$ cat src/rtl/rf_wb_arbiter.sv
// rf_wb_arbiter: shares the register-file write port among NUM_REQ writeback
// requesters. Grants one requester per cycle and registers the winner onto the
// write port. Writes to x0 are suppressed. A flush blocks grants and squashes
// the output stage. A saturating counter tracks cycles with conflicting requests.
// Build option: define RF_WB_ARB_FIXED_PRIO_EN to select fixed priority, where
// the lowest index wins. When it is undefined (the default), arbitration is
// round-robin.
module rf_wb_arbiter #(
   parameter int unsigned NUM_REQ = 2,
   parameter int unsigned XLEN    = 64,
   parameter int unsigned CNT_W   = 32
) (
   input  logic                    clk_i,
   input  logic                    rst_i,
   input  logic                    flush_i,
   input  logic [NUM_REQ-1:0]      req_valid_i,
   input  logic [NUM_REQ*5-1:0]    req_rd_i,
   input  logic [NUM_REQ*XLEN-1:0] req_data_i,
   output logic [NUM_REQ-1:0]      req_ready_o,
   output logic                    wr_reg_en_o,
   output logic [4:0]              rd_o,
   output logic [XLEN-1:0]         wr_reg_data_o,
   output logic [CNT_W-1:0]        conflict_cnt_o
);

   localparam int unsigned IDX_W = $clog2(NUM_REQ);

   logic                 w_found;
   logic [IDX_W-1:0]     w_win;
   logic [4:0]           w_sel_rd;
   logic [XLEN-1:0]      w_sel_data;
   logic [NUM_REQ-1:0]   w_grant;
   logic                 w_multi;
   int unsigned          w_idx;

   logic                 r_wr_en;
   logic [4:0]           r_rd;
   logic [XLEN-1:0]      r_data;
   logic [CNT_W-1:0]     r_cnt;

`ifndef RF_WB_ARB_FIXED_PRIO_EN
   logic [IDX_W-1:0]     r_ptr;
`endif

   // Winner search: the first valid requester in priority order, gated by flush and reset
   always_comb begin
      w_found    = 1'b0;
      w_win      = '0;
      w_sel_rd   = '0;
      w_sel_data = '0;
      w_idx      = 0;
      for (int unsigned k = 0; k < NUM_REQ; k++) begin
`ifdef RF_WB_ARB_FIXED_PRIO_EN
         w_idx = k;
`else
         w_idx = (32'(r_ptr) + 32'd1 + k) % NUM_REQ;
`endif
         if (!w_found && 1'(req_valid_i >> w_idx)) begin
            w_found    = 1'b1;
            w_win      = IDX_W'(w_idx);
            w_sel_rd   = 5'(req_rd_i >> (5 * w_idx));
            w_sel_data = XLEN'(req_data_i >> (XLEN * w_idx));
         end
      end
      if (flush_i || !rst_i) begin
         w_found = 1'b0;
      end
   end

   assign w_grant     = w_found ? (NUM_REQ'(1) << w_win) : '0;
   assign w_multi     = (req_valid_i & (req_valid_i - NUM_REQ'(1))) != '0;
   assign req_ready_o = w_grant;

   // Output stage: register the winner; x0 writes are accepted but not enabled
   always_ff @(posedge clk_i or negedge rst_i) begin
      if (!rst_i) begin
         r_wr_en <= 1'b0;
         r_rd    <= '0;
         r_data  <= '0;
      end else begin
         r_wr_en <= w_found && (w_sel_rd != 5'd0);
         if (w_found) begin
            r_rd   <= w_sel_rd;
            r_data <= w_sel_data;
         end
      end
   end

   // Saturating count of cycles with two or more requests outside a flush
   always_ff @(posedge clk_i or negedge rst_i) begin
      if (!rst_i) begin
         r_cnt <= '0;
      end else if (!flush_i && w_multi && (r_cnt != '1)) begin
         r_cnt <= r_cnt + CNT_W'(1);
      end
   end

`ifndef RF_WB_ARB_FIXED_PRIO_EN
   // Round-robin pointer: remembers the last winner and holds when there is no grant
   always_ff @(posedge clk_i or negedge rst_i) begin
      if (!rst_i) begin
         r_ptr <= IDX_W'(NUM_REQ - 1);
      end else if (w_found) begin
         r_ptr <= w_win;
      end
   end
`endif

   assign wr_reg_en_o    = r_wr_en;
   assign rd_o           = r_rd;
   assign wr_reg_data_o  = r_data;
   assign conflict_cnt_o = r_cnt;

endmodule

$ cat config.mk
export PLATFORM = ihp-sg13g2
export DESIGN_NAME = rf_wb_arbiter
export DESIGN_NICKNAME = d
export VERILOG_FILES = /design/src/rtl/rf_wb_arbiter.sv
export SDC_FILE = /design/constraint.sdc
export NUM_CORES = 1
export LEC_CHECK = 0
export BUFFER_PORTS_ARGS = -buffer_cell sg13g2_buf_2
export CAP_MARGIN = 10
export CORE_ASPECT_RATIO = 0.5
export CORE_MARGIN = 22
export CORE_UTILIZATION = 40
export CTS_BUF_LIST = sg13g2_buf_8
export DETAILED_ROUTE_END_ITERATION = 10
export PLACE_DENSITY = 0.75
export SLEW_MARGIN = 10
export SYNTH_ARGS = -nofsm -noshare
export SYNTH_HDL_FRONTEND = slang
export SYNTH_SLANG_ARGS = --single-unit
$ cat constraint.sdc
create_clock -name clk_i -period 1.6 [get_ports clk_i]
set_clock_uncertainty 0.2 [all_clocks]
set_input_delay 0.24 -clock clk_i [delete_from_list [all_inputs] [get_ports clk_i]]
set_output_delay 0.24 -clock clk_i [all_outputs]
set_load 0.05 [all_outputs]
$ cat ihp-sg13g2_excerpts/config.mk
# Excerpt of ihp-sg13g2/config.mk
# The design's config.mk overrides what is set with ?=.
export DONT_USE_CELLS += \
sg13g2_lgcp_1 \
sg13g2_sighold \
sg13g2_slgcp_1 \
sg13g2_dfrbp_2
export IO_PLACER_V ?= Metal2
export IO_PLACER_H ?= Metal3
export MIN_ROUTING_LAYER    ?= Metal2
export MAX_ROUTING_LAYER    ?= Metal5
$ cat ihp-sg13g2_excerpts/tech.lef
# Excerpt of ihp-sg13g2/lef/sg13g2_tech.lef
LAYER Metal1
  TYPE ROUTING ;
  DIRECTION HORIZONTAL ;
  PITCH 0.42 ;
  WIDTH 0.16 ;
END Metal1
LAYER Metal2
  TYPE ROUTING ;
  DIRECTION VERTICAL ;
  PITCH 0.48 ;
  WIDTH 0.20 ;
END Metal2
LAYER Metal3
  TYPE ROUTING ;
  DIRECTION HORIZONTAL ;
  PITCH 0.42 ;
  WIDTH 0.20 ;
END Metal3
LAYER Metal4
  TYPE ROUTING ;
  DIRECTION VERTICAL ;
  PITCH 0.48 ;
  WIDTH 0.20 ;
END Metal4
LAYER Metal5
  TYPE ROUTING ;
  DIRECTION HORIZONTAL ;
  PITCH 0.42 ;
  WIDTH 0.20 ;
END Metal5
# Excerpt of ihp-sg13g2/lef/sg13g2_stdcell.lef
SITE CoreSite
  CLASS CORE ;
  SIZE 0.48 BY 3.78 ;
END CoreSite
$ cat ihp-sg13g2_excerpts/setRC.tcl
# Excerpt of ihp-sg13g2/setRC.tcl
# Resistance in kohm and capacitance in pF, per um of wire. Final timing uses extracted values instead.
set_layer_rc -layer Metal2 -resistance 2.53519E-03 -capacitance 1.69121E-04
set_layer_rc -layer Metal3 -resistance 1.54329E-03 -capacitance 1.82832E-04
set_layer_rc -layer Metal4 -resistance 6.31424E-04 -capacitance 1.66454E-04
set_layer_rc -layer Metal5 -resistance 6.84051E-04 -capacitance 8.57431E-05
set_wire_rc -signal -resistance 2.07259E-03 -capacitance 1.73072E-04
set_wire_rc -clock -resistance 2.48603E-03 -capacitance 1.44812E-04
$ cat ihp-sg13g2_excerpts/cells.lib
/* Excerpt of the cell library that the flow read, with its values unchanged. Cells: for some kinds
   of gate, the type with the most total area after synthesis of the first run. It also covers part
   of the worst setup path after synthesis of the first run. Some of that path's arcs have their
   delay table, with only the index points near the path's slews and loads. Of an arc's conditions,
   only those that set its delay on the path are kept. Further tables are examples, with their first
   few index points only. Everything else is left out. */
/* ihp-sg13g2/lib/sg13g2_stdcell_typ_1p20V_25C.lib */
library (sg13g2_stdcell_typ_1p20V_25C) {
  delay_model : table_lookup;
  capacitive_load_unit (1,pf);
  leakage_power_unit : "1pW";
  time_unit : "1ns";
  voltage_unit : "1V";
  nom_temperature : 25;
  nom_voltage : 1.2;
  operating_conditions (sg13g2_stdcell_typ_1p20V_25C) {
    process : 1;
    temperature : 25;
    voltage : 1.2;
  }
  lu_table_template (TIMING_DELAY_7x7ds1) {
    variable_1 : input_net_transition;
    variable_2 : total_output_net_capacitance;
  }
  power_lut_template (passive_POWER_7x1ds1) {
    variable_1 : input_transition_time;
  }
  cell (sg13g2_a22oi_1) {
    area : 10.8486;
    cell_leakage_power : 138.865;
    pin (Y) {
      direction : "output";
      function : "!((A1*A2)+(B1*B2))";
      max_capacitance : 0.3;
    }
    pin (A1) {
      direction : "input";
      capacitance : 0.00310361;
    }
    pin (A2) {
      direction : "input";
      capacitance : 0.00309569;
    }
    pin (B1) {
      direction : "input";
      capacitance : 0.00303787;
    }
    pin (B2) {
      direction : "input";
      capacitance : 0.00301539;
    }
  }
  cell (sg13g2_and4_1) {
    area : 14.5152;
    pin (X) {
      direction : "output";
      function : "(A*B*C*D)";
      max_capacitance : 0.3;
      timing () {
        related_pin : "B";
        timing_sense : positive_unate;
        timing_type : combinational;
        cell_rise (TIMING_DELAY_7x7ds1) {
          index_1 ("0.0966, 0.174, 0.3294");
          index_2 ("0.001, 0.0234, 0.039");
          values ( \
            "0.157046, 0.240545, 0.285983", \
            "0.18056, 0.26552, 0.311143", \
            "0.217087, 0.304998, 0.350972" \
          );
        }
      }
    }
    pin (A) {
      direction : "input";
      capacitance : 0.00236977;
    }
    pin (B) {
      direction : "input";
      capacitance : 0.00249579;
    }
    pin (C) {
      direction : "input";
      capacitance : 0.00249119;
    }
    pin (D) {
      direction : "input";
      capacitance : 0.00249915;
    }
  }
  cell (sg13g2_buf_1) {
    area : 7.2576;
    cell_leakage_power : 110.317;
    pin (X) {
      direction : "output";
      function : "A";
      max_capacitance : 0.3;
    }
    pin (A) {
      direction : "input";
      capacitance : 0.00226339;
    }
  }
  cell (sg13g2_buf_8) {
    area : 23.5872;
    pin (X) {
      direction : "output";
      function : "A";
      max_capacitance : 2.4;
      timing () {
        related_pin : "A";
        timing_sense : positive_unate;
        timing_type : combinational;
        cell_rise (TIMING_DELAY_7x7ds1) {
          index_1 ("0.0186, 0.0966, 0.174");
          index_2 ("0.001, 0.1872");
          values ( \
            "0.0558704, 0.128711", \
            "0.0936785, 0.167695", \
            "0.118276, 0.194256" \
          );
        }
      }
    }
    pin (A) {
      direction : "input";
      capacitance : 0.00856578;
    }
  }
  cell (sg13g2_dfrbpq_1) {
    area : 48.9888;
    cell_leakage_power : 510.516;
    pin (Q) {
      direction : "output";
      function : "IQ";
      max_capacitance : 0.3;
      timing () {
        related_pin : "CLK";
        timing_sense : non_unate;
        timing_type : rising_edge;
        cell_rise (TIMING_DELAY_7x7ds1) {
          index_1 ("0.0186, 0.0966");
          index_2 ("0.0234, 0.039, 0.0648, 0.108");
          values ( \
            "0.221556, 0.264872, 0.336742, 0.456284", \
            "0.259702, 0.303134, 0.374646, 0.494267" \
          );
        }
      }
    }
    pin (CLK) {
      direction : "input";
      capacitance : 0.00276968;
      internal_power () {
        rise_power (passive_POWER_7x1ds1) {
          index_1 ("0.0186, 0.0966, 0.174");
          values ( \
            "0.0110468, 0.0106605, 0.0106869" \
          );
        }
      }
    }
    pin (D) {
      direction : "input";
      capacitance : 0.00141962;
    }
    pin (RESET_B) {
      direction : "input";
      capacitance : 0.00508666;
    }
    ff (IQ,IQN) {
      clear : "RESET_B'";
      clocked_on : "CLK";
      next_state : "D";
    }
  }
  cell (sg13g2_nand4_1) {
    area : 10.8864;
    pin (Y) {
      direction : "output";
      function : "!(A*B*C*D)";
      max_capacitance : 0.3;
      timing () {
        related_pin : "D";
        timing_sense : negative_unate;
        timing_type : combinational;
        cell_fall (TIMING_DELAY_7x7ds1) {
          index_1 ("0.0186, 0.0966, 0.174");
          index_2 ("0.001, 0.0234, 0.039");
          values ( \
            "0.0829563, 0.26089, 0.383439", \
            "0.108794, 0.289985, 0.412895", \
            "0.1265, 0.313436, 0.436884" \
          );
        }
      }
    }
    pin (A) {
      direction : "input";
      capacitance : 0.00287103;
    }
    pin (B) {
      direction : "input";
      capacitance : 0.00301034;
    }
    pin (C) {
      direction : "input";
      capacitance : 0.00302907;
    }
    pin (D) {
      direction : "input";
      capacitance : 0.00299934;
    }
  }
  cell (sg13g2_nor2_1) {
    area : 7.2576;
    cell_leakage_power : 82.9235;
    pin (Y) {
      direction : "output";
      function : "!(A+B)";
      max_capacitance : 0.3;
    }
    pin (A) {
      direction : "input";
      capacitance : 0.00304068;
    }
    pin (B) {
      direction : "input";
      capacitance : 0.00291906;
    }
  }
  cell (sg13g2_nor4_2) {
    area : 21.7728;
    pin (Y) {
      direction : "output";
      function : "!(A+B+C+D)";
      max_capacitance : 0.6;
      timing () {
        related_pin : "A";
        timing_sense : negative_unate;
        timing_type : combinational;
        cell_rise (TIMING_DELAY_7x7ds1) {
          index_1 ("0.0966, 0.174");
          index_2 ("0.001, 0.0468");
          values ( \
            "0.13666, 0.41212", \
            "0.153314, 0.431654" \
          );
        }
      }
    }
    pin (A) {
      direction : "input";
      capacitance : 0.00575888;
    }
    pin (B) {
      direction : "input";
      capacitance : 0.00571716;
    }
    pin (C) {
      direction : "input";
      capacitance : 0.00567206;
    }
    pin (D) {
      direction : "input";
      capacitance : 0.00553397;
    }
  }
  cell (sg13g2_xnor2_1) {
    area : 14.5152;
    pin (Y) {
      direction : "output";
      function : "!(A^B)";
      max_capacitance : 0.3;
      timing () {
        related_pin : "B";
        timing_sense : positive_unate;
        timing_type : combinational;
        when : "A";
        cell_fall (TIMING_DELAY_7x7ds1) {
          index_1 ("0.0966, 0.174, 0.3294");
          index_2 ("0.001, 0.0234");
          values ( \
            "0.103958, 0.197621", \
            "0.124748, 0.219568", \
            "0.154555, 0.252014" \
          );
        }
      }
    }
    pin (A) {
      direction : "input";
      capacitance : 0.00562179;
    }
    pin (B) {
      direction : "input";
      capacitance : 0.00508831;
    }
  }
}
After elaboration in Yosys (flattened, before gate mapping)
Cells that the tools add are included.

word-level totals
  register bits = 103
  input port bits = 143
  output and inout port bits = 104
  word-level logic and storage cells = 40

operators by class
  add/subtract/negate cells = 4
  multipliers = 2
  equality and inequality tests = 1
  shift operators = 7
  muxes and demuxes = 10
  bitwise logic cells = 1
  reductions and logical operators = 10

operator list
  kind                                                                count
  128-bit by 7-bit >> shifter with 64-bit output                      2
  64-bit two-way mux                                                  2
  32-bit by 1-bit adder with 32-bit output, second input constant     1
  32-bit inequality test, second input constant                       1
  10-bit by 4-bit >> shifter with 5-bit output                        2
  5-bit two-way mux                                                   2
  3-bit by 1-bit multiplier with 4-bit output, first input constant   2
  1-bit two-way mux                                                   5
  5-bit nonzero test                                                  1
  1-bit logical AND                                                   4
  2-bit by 1-bit >> shifter with 1-bit output                         2
  1-bit zero test                                                     3
  1-bit adder, second input constant                                  2
  2-bit AND                                                           1
  2-bit two-way mux                                                   1
  2-bit nonzero test                                                  1
  1-bit by 1-bit << shifter with 2-bit output, first input constant   1
  2-bit by 1-bit subtractor with 2-bit output, second input constant  1
  1-bit logical OR                                                    1

Depth between registers and ports, before layout
Gate-level depths: netlist of the first run.

  depth after elaboration = 8
  depth in mapped cells = 7

Worst setup path before layout of the first run
No wires, ideal clock.

  kind = register -> register
  start = reg r_cnt[5] (netlist: conflict_cnt_o[5])
  end = reg r_cnt[25] (netlist: conflict_cnt_o[25])
  setup time = 130 ps
  arrival time = 1291 ps
  slack = -21 ps
  stages on the path, launching flop included = 7
  buffers on the path = 1
  clock period less this slack = 1621 ps
  cells stage by stage = dfrbpq_1 > nand3_1 > nor4_2 > and4_1 > buf_8 > nand4_1 > xnor2_1

between the ends
  word-level cells in the longest chain between the ends = 2

RTL lines
  item                                                                              RTL line  text
  start: declaration                                                                39        logic [CNT_W-1:0] r_cnt;
  start signal: assignment                                                          94        r_cnt <= r_cnt + CNT_W'(1);
  branches (longest 2 deep; another with 32-bit by 1-bit adder with 32-bit output)  n/a

Several ways; the timed one is not identified.
A chain may end at the register's enable or synchronous reset.

Worst setup path after layout of the first run
  start = reg r_cnt[9] (netlist: conflict_cnt_o[9])
  end = reg r_cnt[21] (netlist: conflict_cnt_o[21])

The elaborated chain is that of the path after synthesis.

Use of the excerpt's cells after synthesis of the first run
cells by type
  cell type                      count  total area (µm²)
  dfrbpq_1                       103    5045.8
  a22oi_1                        70     759.4
  nor2_1                         80     580.6
  buf_1                          32     232.2
  xnor2_1                        12     174.2
  nand4_1                        10     108.9
  buf_8                          3      70.8
  nor4_2                         2      43.5
  and4_1                         2      29.0
  types not in the excerpt (19)  166    1593.0
  all cells                      480    8637.5

Cell delays on the worst setup path before layout of the first run
No wires, ideal clock.

launch
  kind = register -> register
  launch clock arrival = 0.0000 ns

arcs
  cell type  timing arc  edge in and out  input transition (ns)  load (pF)  arc delay (ns)  output arrival (ns)
  dfrbpq_1   CLK -> Q    rise -> rise     0.0000                 0.0648     0.3276          0.3276
  nand3_1    A -> Y      rise -> fall     0.2689                 0.0089     0.1658          0.4934
  nor4_2     A -> Y      fall -> rise     0.1352                 0.0196     0.2571          0.7505
  and4_1     B -> X      rise -> rise     0.2313                 0.0087     0.2236          0.9741
  buf_8      A -> X      rise -> rise     0.0640                 0.0207     0.0857          1.0598
  nand4_1    D -> Y      rise -> fall     0.0260                 0.0051     0.1178          1.1775
  xnor2_1    B -> Y      fall -> fall     0.1248                 0.0014     0.1133          1.2909

at the end point
  arrival time = 1.2909 ns
  data required time = 1.2699 ns
  slack = -0.0210 ns

==> metrics.md, run 1 <==
| Metric | Value |
|---|---|
| CP max stage cell | and4_2 |
| Critical Path Start Type | register |
| CTS tree | done |
| Share of the synthesized area in the top cell type | 58.4% |
| Total wire length | 23.1 mm |
| Worst skew pair latency | 0.23 ns |
| Failing checks | max-fanout violations |
| NetSw | 1820 uW |
| CP cell instances | and3_1 > and4_2 > nand2_1 > buf_4 > nor4_1 > xor2_1 |
| Distinct cells, synth | 28 |
| Leakage | 0.660 uW |
| Most frequent cells in the layout | buf_2 (254), dfrbpq_1 (97), nor2_1 (80) |
| Die span in y | 148 um |
| Post-synthesis cell type with the largest combined area | dfrbpq_1 |
| Root Driver | buf_8 |
| F_max | 667 MHz |
| Mapped Cells | 480 |
| Vias in the first global route | 4691 |
| Worst hold slack | 0.0256 ns |
| Synthesized area | 8640 um2 |
| GRT overflow | 0 |
| IO Pins | 247 |
| CP peak stage delay | 0.24 ns |
| Gr usage total | 8.03% |
| Sink Count | 103 |
| Synthesized net count | 623 |
| Dpl cell area | 11300 um2 |
| Global-route wire length before repair | 33.8 mm |
| Flop pwr share | 57.6% |
| Final GP Congestion | 0.496 |
| Area Growth Syn to Fin | 36.5% |
| Final Slew Violations | 0 |
| Cell family with most CP delay | simple AND/OR/NAND/NOR gates |
| Worst slew margin | 90.6% |
| Share of cells above drive strength 1 | 37.0% |
| Post-Layout Cell Count | 801 |
| CP Max Fanout | 8 |
| Routed wire per std cell | 28.8 um |
| Mapped Avg Cell Area | 18.0 um2 |
| Num rows | 27 |
| YS warnings | 1 |
| Vias/cell | 5.86 |
| Data required, critical path | 1.50 ns |
| Final Hold Vio Count | 0 |
| Seq/Total Area, Yosys | 58.4% |
| Power per Cell Area | 595 nW/um2 |
| Setup violators final | 0 |
| # fillers | 1174 |
| Post-DRT Antenna Nets | 0 |
| FF+latch count, synth | 103 |
| CP bufs+invs | 1 |
| CP endpoint kind | register |
| Ys flop type | dfrbpq_1 |
| DRT iter0 DRCs | 248 |
| Internal power | 5190 uW |
| Setup TNS | 0 ns |
| Clock power frac | 20.1% |
| RSZ-0062 raised after global routing | false |
| MaxCap Viol Count | 0 |
| Commonest non-fill, non-tap cell in the layout | buf_2 |
| Synth area leaders | dfrbpq_1 (58%), a22oi_1 (8.8%), a21oi_1 (8.1%), nor2_1 (6.7%), buf_1 (2.7%) |
| H-tree Lvls | 4 |
| Clk slew on worst S/H paths | 0.03 ns |
| DR vias | 4690 |
| Drt drc | 0 |
| Switch share | 26.0% |
| Final design area excluding fillers | 11800 um2 |
| Antenna Cells | 0 |
| Final worst-path cycle share | 93.7% |
| I/O Buffers | 246 |
| Die Area | 37300 um2 |
| Outcome | finished with violations |
| Clk buf depth | 2 |
| Post-layout nets | 937 |
| Drt pass-1 iters | 4 |
| Placed cell count | 770 |
| Comb pwr share | 22.3% |
| Arrival time worst endpoint | 1.40 ns |
| Final Core Density | 55.7% |
| Largest net degree at the start of global routing | 17 |
| Starting density of the core | 40.8% |
| Tap cell count | 0 |
| CTS Buf Count | 17 |
| Core box area | 21200 um2 |
| Antenna violations before repair | 0 |
| Crit Path Class | reg2reg |
| Max-fanout violation count | 1 |
| HP Class | in2reg |
| Post-layout minimum cycle time | 1.50 ns |
| Measured slew at the worst slew-check pin | 0.236 ns |
| HPWL Detailed | 19.5 mm |
| Die width | 252 um |
| Maximum vdd drop | 8.43 mV |
path summary, 6_finish.rpt:
path | from | to | slack, ns | depth (start not counted)
max | conflict_cnt_o[9]$_DFFE_PN0P_ | conflict_cnt_o[21]$_DFFE_PN0P_ | 0.10 | 6
min | req_data_i[62] | wr_reg_data_o[62]$_DFFE_PN0P_ | 0.03 | 3
max reg2reg | conflict_cnt_o[9]$_DFFE_PN0P_ | conflict_cnt_o[21]$_DFFE_PN0P_ | 0.10 | 6
min reg2reg | conflict_cnt_o[0]$_DFFE_PN0P_ | conflict_cnt_o[0]$_DFFE_PN0P_ | 0.09 | 1
max in group asynchronous | rst_i | wr_reg_data_o[61]$_DFFE_PN0P_ | 0.45 | 4
min in group asynchronous | rst_i | wr_reg_data_o[26]$_DFFE_PN0P_ | 0.04 | 1
registers in the layout (all words and copies together), names as in the netlist:
signal          flops
r_ptr               1
wr_reg_data_o      64
rd_o                5
wr_reg_en_o         1
conflict_cnt_o     32
worst min-delay path, cell delays in order:
cell and delay [ns]:
buf_2 0.06, a22oi_1 0.06, a21oi_1 0.07
stage by stage:
step	power, uW	worst slack (ns)
2_1_floorplan	4980	0.00250
3_3_place_gp	5600	-0.0321
3_5_place_dp	5630	-0.0777
4_1_cts	7060	0.0425
5_1_grt	7250	0.0255
6_report	7010	0.100
area by class of cell:
| class | instances | area [um2] | area share [%] |
|---|---|---|---|
| clock buffer | 17 | 401 | 3.40 |
| timing repair buffer | 334 | 3030 | 25.7 |
| clock inverter | 9 | 49.0 | 0.415 |
| multi-input combinational | 329 | 3200 | 27.2 |
| sequential | 103 | 5060 | 42.9 |
| inverter | 9 | 49.0 | 0.415 |
power groups by stage:
stage	logic, uW	clock network, uW	registers, uW
floorplan	320	0	4660
global placement	1540	0	4060
detailed placement	1560	0	4070
CTS	1570	1450	4040
global route	1660	1530	4060
finish	1560	1410	4040
Yosys cell counts (all sizes together) (2+ instances only):
| master | count |
|---|---|
| a21o | 2 |
| a21oi | 77 |
| a22oi | 70 |
| and2 | 12 |
| and3 | 2 |
| and4 | 4 |
| buf | 39 |
| dfrbpq | 103 |
| inv | 9 |
| mux2 | 5 |
| nand2 | 13 |
| nand2b | 4 |
| nand3 | 11 |
| nand4 | 10 |
| nor2 | 80 |
| nor2b | 2 |
| nor3 | 7 |
| nor4 | 8 |
| xnor2 | 12 |
| xor2 | 7 |
routing by layer:
layer | wire length (um) | vias to the layer above | share of wire, % | track usage, %
Metal5 | 18 | - | 0.078 | 0
Metal3 | 7580 | 110 | 33 | 9.93
Metal4 | 745 | 2 | 3.2 | 0
Metal1 | - | 2435 | - | -
Metal2 | 14700 | 2143 | 64 | 23.8
cell families (layout without fill, tap and decap cells):
logic type,after synthesis,after routing,synth area share [%]
AOI/OAI and AO/OA,150,150,17.3
xor gates and xnor gates,19,19,3.19
buffers and inverters,48,369,4.68
DFF,103,103,58.4
muxes,5,5,1.05
and+or+nand+nor,155,155,15.4
what timing repair did:
action,4_1_cts,5_1_grt
endpoints found under the hold margin,1,0
setup buffers,0,4
setup endpoints to repair,0,10
hold buffers,1,0
resized for setup,0,3
(Power assumes the default switching activity.)
==> run 2, diff against run 1 <==
- CTS_BUF_LIST: sg13g2_buf_8 -> sg13g2_buf_4
==> metrics.md, run 2 (same netlist as run 1, synthesis figures left out) <==
| Metric | Value |
|---|---|
| Post-layout nets | 1072 |
| HPWL Detailed | 19.5 mm |
| Area Growth Syn to Fin | 60.7% |
| Global-route wire length before repair | 40.8 mm |
| Power per Cell Area | 493 nW/um2 |
| Leakage | 0.586 uW |
| Top Layer Used | Metal4 |
| Tap cell count | 0 |
| Pre-CTS setup slack | -0.0777 ns |
| Arrival time worst endpoint | 1.52 ns |
| Drt pass-1 iters | 4 |
| Setup violators final | 0 |
| Critical Path Start Type | input pin |
| Most frequent cells in the layout | buf_2 (255), dlygate4sd3_1 (136), dfrbpq_1 (96) |
| Final Slew Violations | 0 |
| Root Driver | buf_4 |
| DR vias | 5731 |
| Worst slew margin | 90.3% |
| Placed cell count | 770 |
| CP Max Fanout | 8 |
| Sink Count | 103 |
| Post-DRT Antenna Nets | 0 |
| Vias in the first global route | 5376 |
| Final Core Density | 65.6% |
| Maximum vdd drop | 8.54 mV |
| Starting density of the core | 40.8% |
| Die Area | 37300 um2 |
| Final worst-path cycle share | 96.8% |
| Num rows | 27 |
| Outcome | finished with violations |
| MaxCap Viol Count | 0 |
| Crit Path Class | in2reg |
| Antenna violations before repair | 0 |
| DRT iter0 DRCs | 421 |
| Die span in y | 148 um |
| Metal3 Wirelength | 8.68 mm |
| # fillers | 970 |
| Post-Layout Cell Count | 936 |
| H-tree Lvls | 4 |
| Die width | 252 um |
| Gr usage total | 9.83% |
| Number of flip-flops in the largest register | 64 |
| Final setup margin | 0.0506 ns |
| Failing checks | max-fanout violations |
| Drt drc | 0 |
| CP endpoint kind | register |
| Antenna Cells | 0 |
| Routed wire per std cell | 30.6 um |
| Metal4 WL | 2.49 mm |
| Total wire length | 28.6 mm |
| Max-fanout violation count | 1 |
| CTS Buf Count | 17 |
| Largest net degree at the start of global routing | 17 |
| Worst skew pair latency | 0.30 ns |
| Final GP Congestion | 0.496 |
| Clk buf depth | 2 |
| Share of cells above drive strength 1 | 32.4% |
| Final Hold Vio Count | 0 |
| Commonest non-fill, non-tap cell in the layout | buf_2 |
| I/O Buffers | 246 |
| Data required, critical path | 1.57 ns |
| Core box area | 21200 um2 |
| Vias/cell | 6.12 |
| DRT Metal2 WL | 17.5 mm |
| Measured slew at the worst slew-check pin | 0.244 ns |
| CTS tree | done |
| RSZ-0062 raised after global routing | true |
| GRT overflow | 0 |
| HP Class | in2reg |
| F_max | 645 MHz |
| IO Pins | 247 |
| Post-layout minimum cycle time | 1.55 ns |
| Clk slew on worst S/H paths | 0.05 ns |
## run 2: where the power goes
| part | internal [uW] | total, uW | switching (uW) |
|---|---|---|---|
| clock | 406 | 960 | 553 |
| sequential | 3880 | 4030 | 149 |
| combinational | 722 | 1860 | 1130 |
| total | 5010 | 6850 | 1840 |
## run 2: per-stage QoR
stage	power [uW]	instance area, um2	hold WS, ns	TNS [ns]
4_1_cts	6800	13700	0.00311	0
6_report	6850	13900	0.0205	0
5_1_grt	7070	13900	0.00654	-0.0596
3_3_place_gp	5600	11300	0.0771	-0.188
2_1_floorplan	4980	8650	0.0903	0
3_5_place_dp	5630	11300	0.0824	-0.371
## run 2: worst max-delay path, stage by stage
cell and delay (ns):
buf_2 0.10, inv_1 0.05, nor3_1 0.13, buf_2 0.16, buf_4 0.14, buf_8 0.09
buf_2 0.11, nor2_1 0.05, a21oi_1 0.07, dlygate4sd3_1 0.38
## run 2: what timing repair did
item	4_1_cts	5_1_grt
setup buffers	0	4
resized for setup	0	14
hold buffers	132	4
setup endpoints to repair	0	25
hold endpoints to repair	68	3
## run 2: metal layers
| metal | global-route usage (%) | up-vias |
|---|---|---|
| Metal5 | 0 | - |
| Metal4 | 1.09 | 0 |
| Metal3 | 10.8 | 315 |
| Metal2 | 29.8 | 2709 |
| Metal1 | - | 2707 |
## run 2: cell type report
| class | instances | area (um2) | share of cell area, % |
|---|---|---|---|
| multi-input cells | 329 | 3210 | 23.1 |
| flip-flops and latches | 103 | 5060 | 36.4 |
| repair buffers | 469 | 5270 | 38.0 |
| clock inverters | 9 | 49.0 | 0.353 |
| inverters | 9 | 49.0 | 0.353 |
| clock buffers | 17 | 247 | 1.78 |
## run 2: path summary, 6_finish.rpt
check                                               from                            end  slack (ns)  cells past startpoint
max                                                rst_i  wr_reg_data_o[61]$_DFFE_PN0P_        0.05                     10
min                                      req_data_i[105]  wr_reg_data_o[41]$_DFFE_PN0P_        0.02                      3
max reg2reg                            r_ptr$_DFFE_PN1P_   wr_reg_data_o[5]$_DFFE_PN0P_        0.06                      7
min reg2reg                conflict_cnt_o[0]$_DFFE_PN0P_  conflict_cnt_o[0]$_DFFE_PN0P_        0.09                      1
max in group asynchronous                          rst_i  wr_reg_data_o[61]$_DFFE_PN0P_        0.49                      4
min in group asynchronous                          rst_i   wr_reg_data_o[9]$_DFFE_PN0P_        0.16                      2
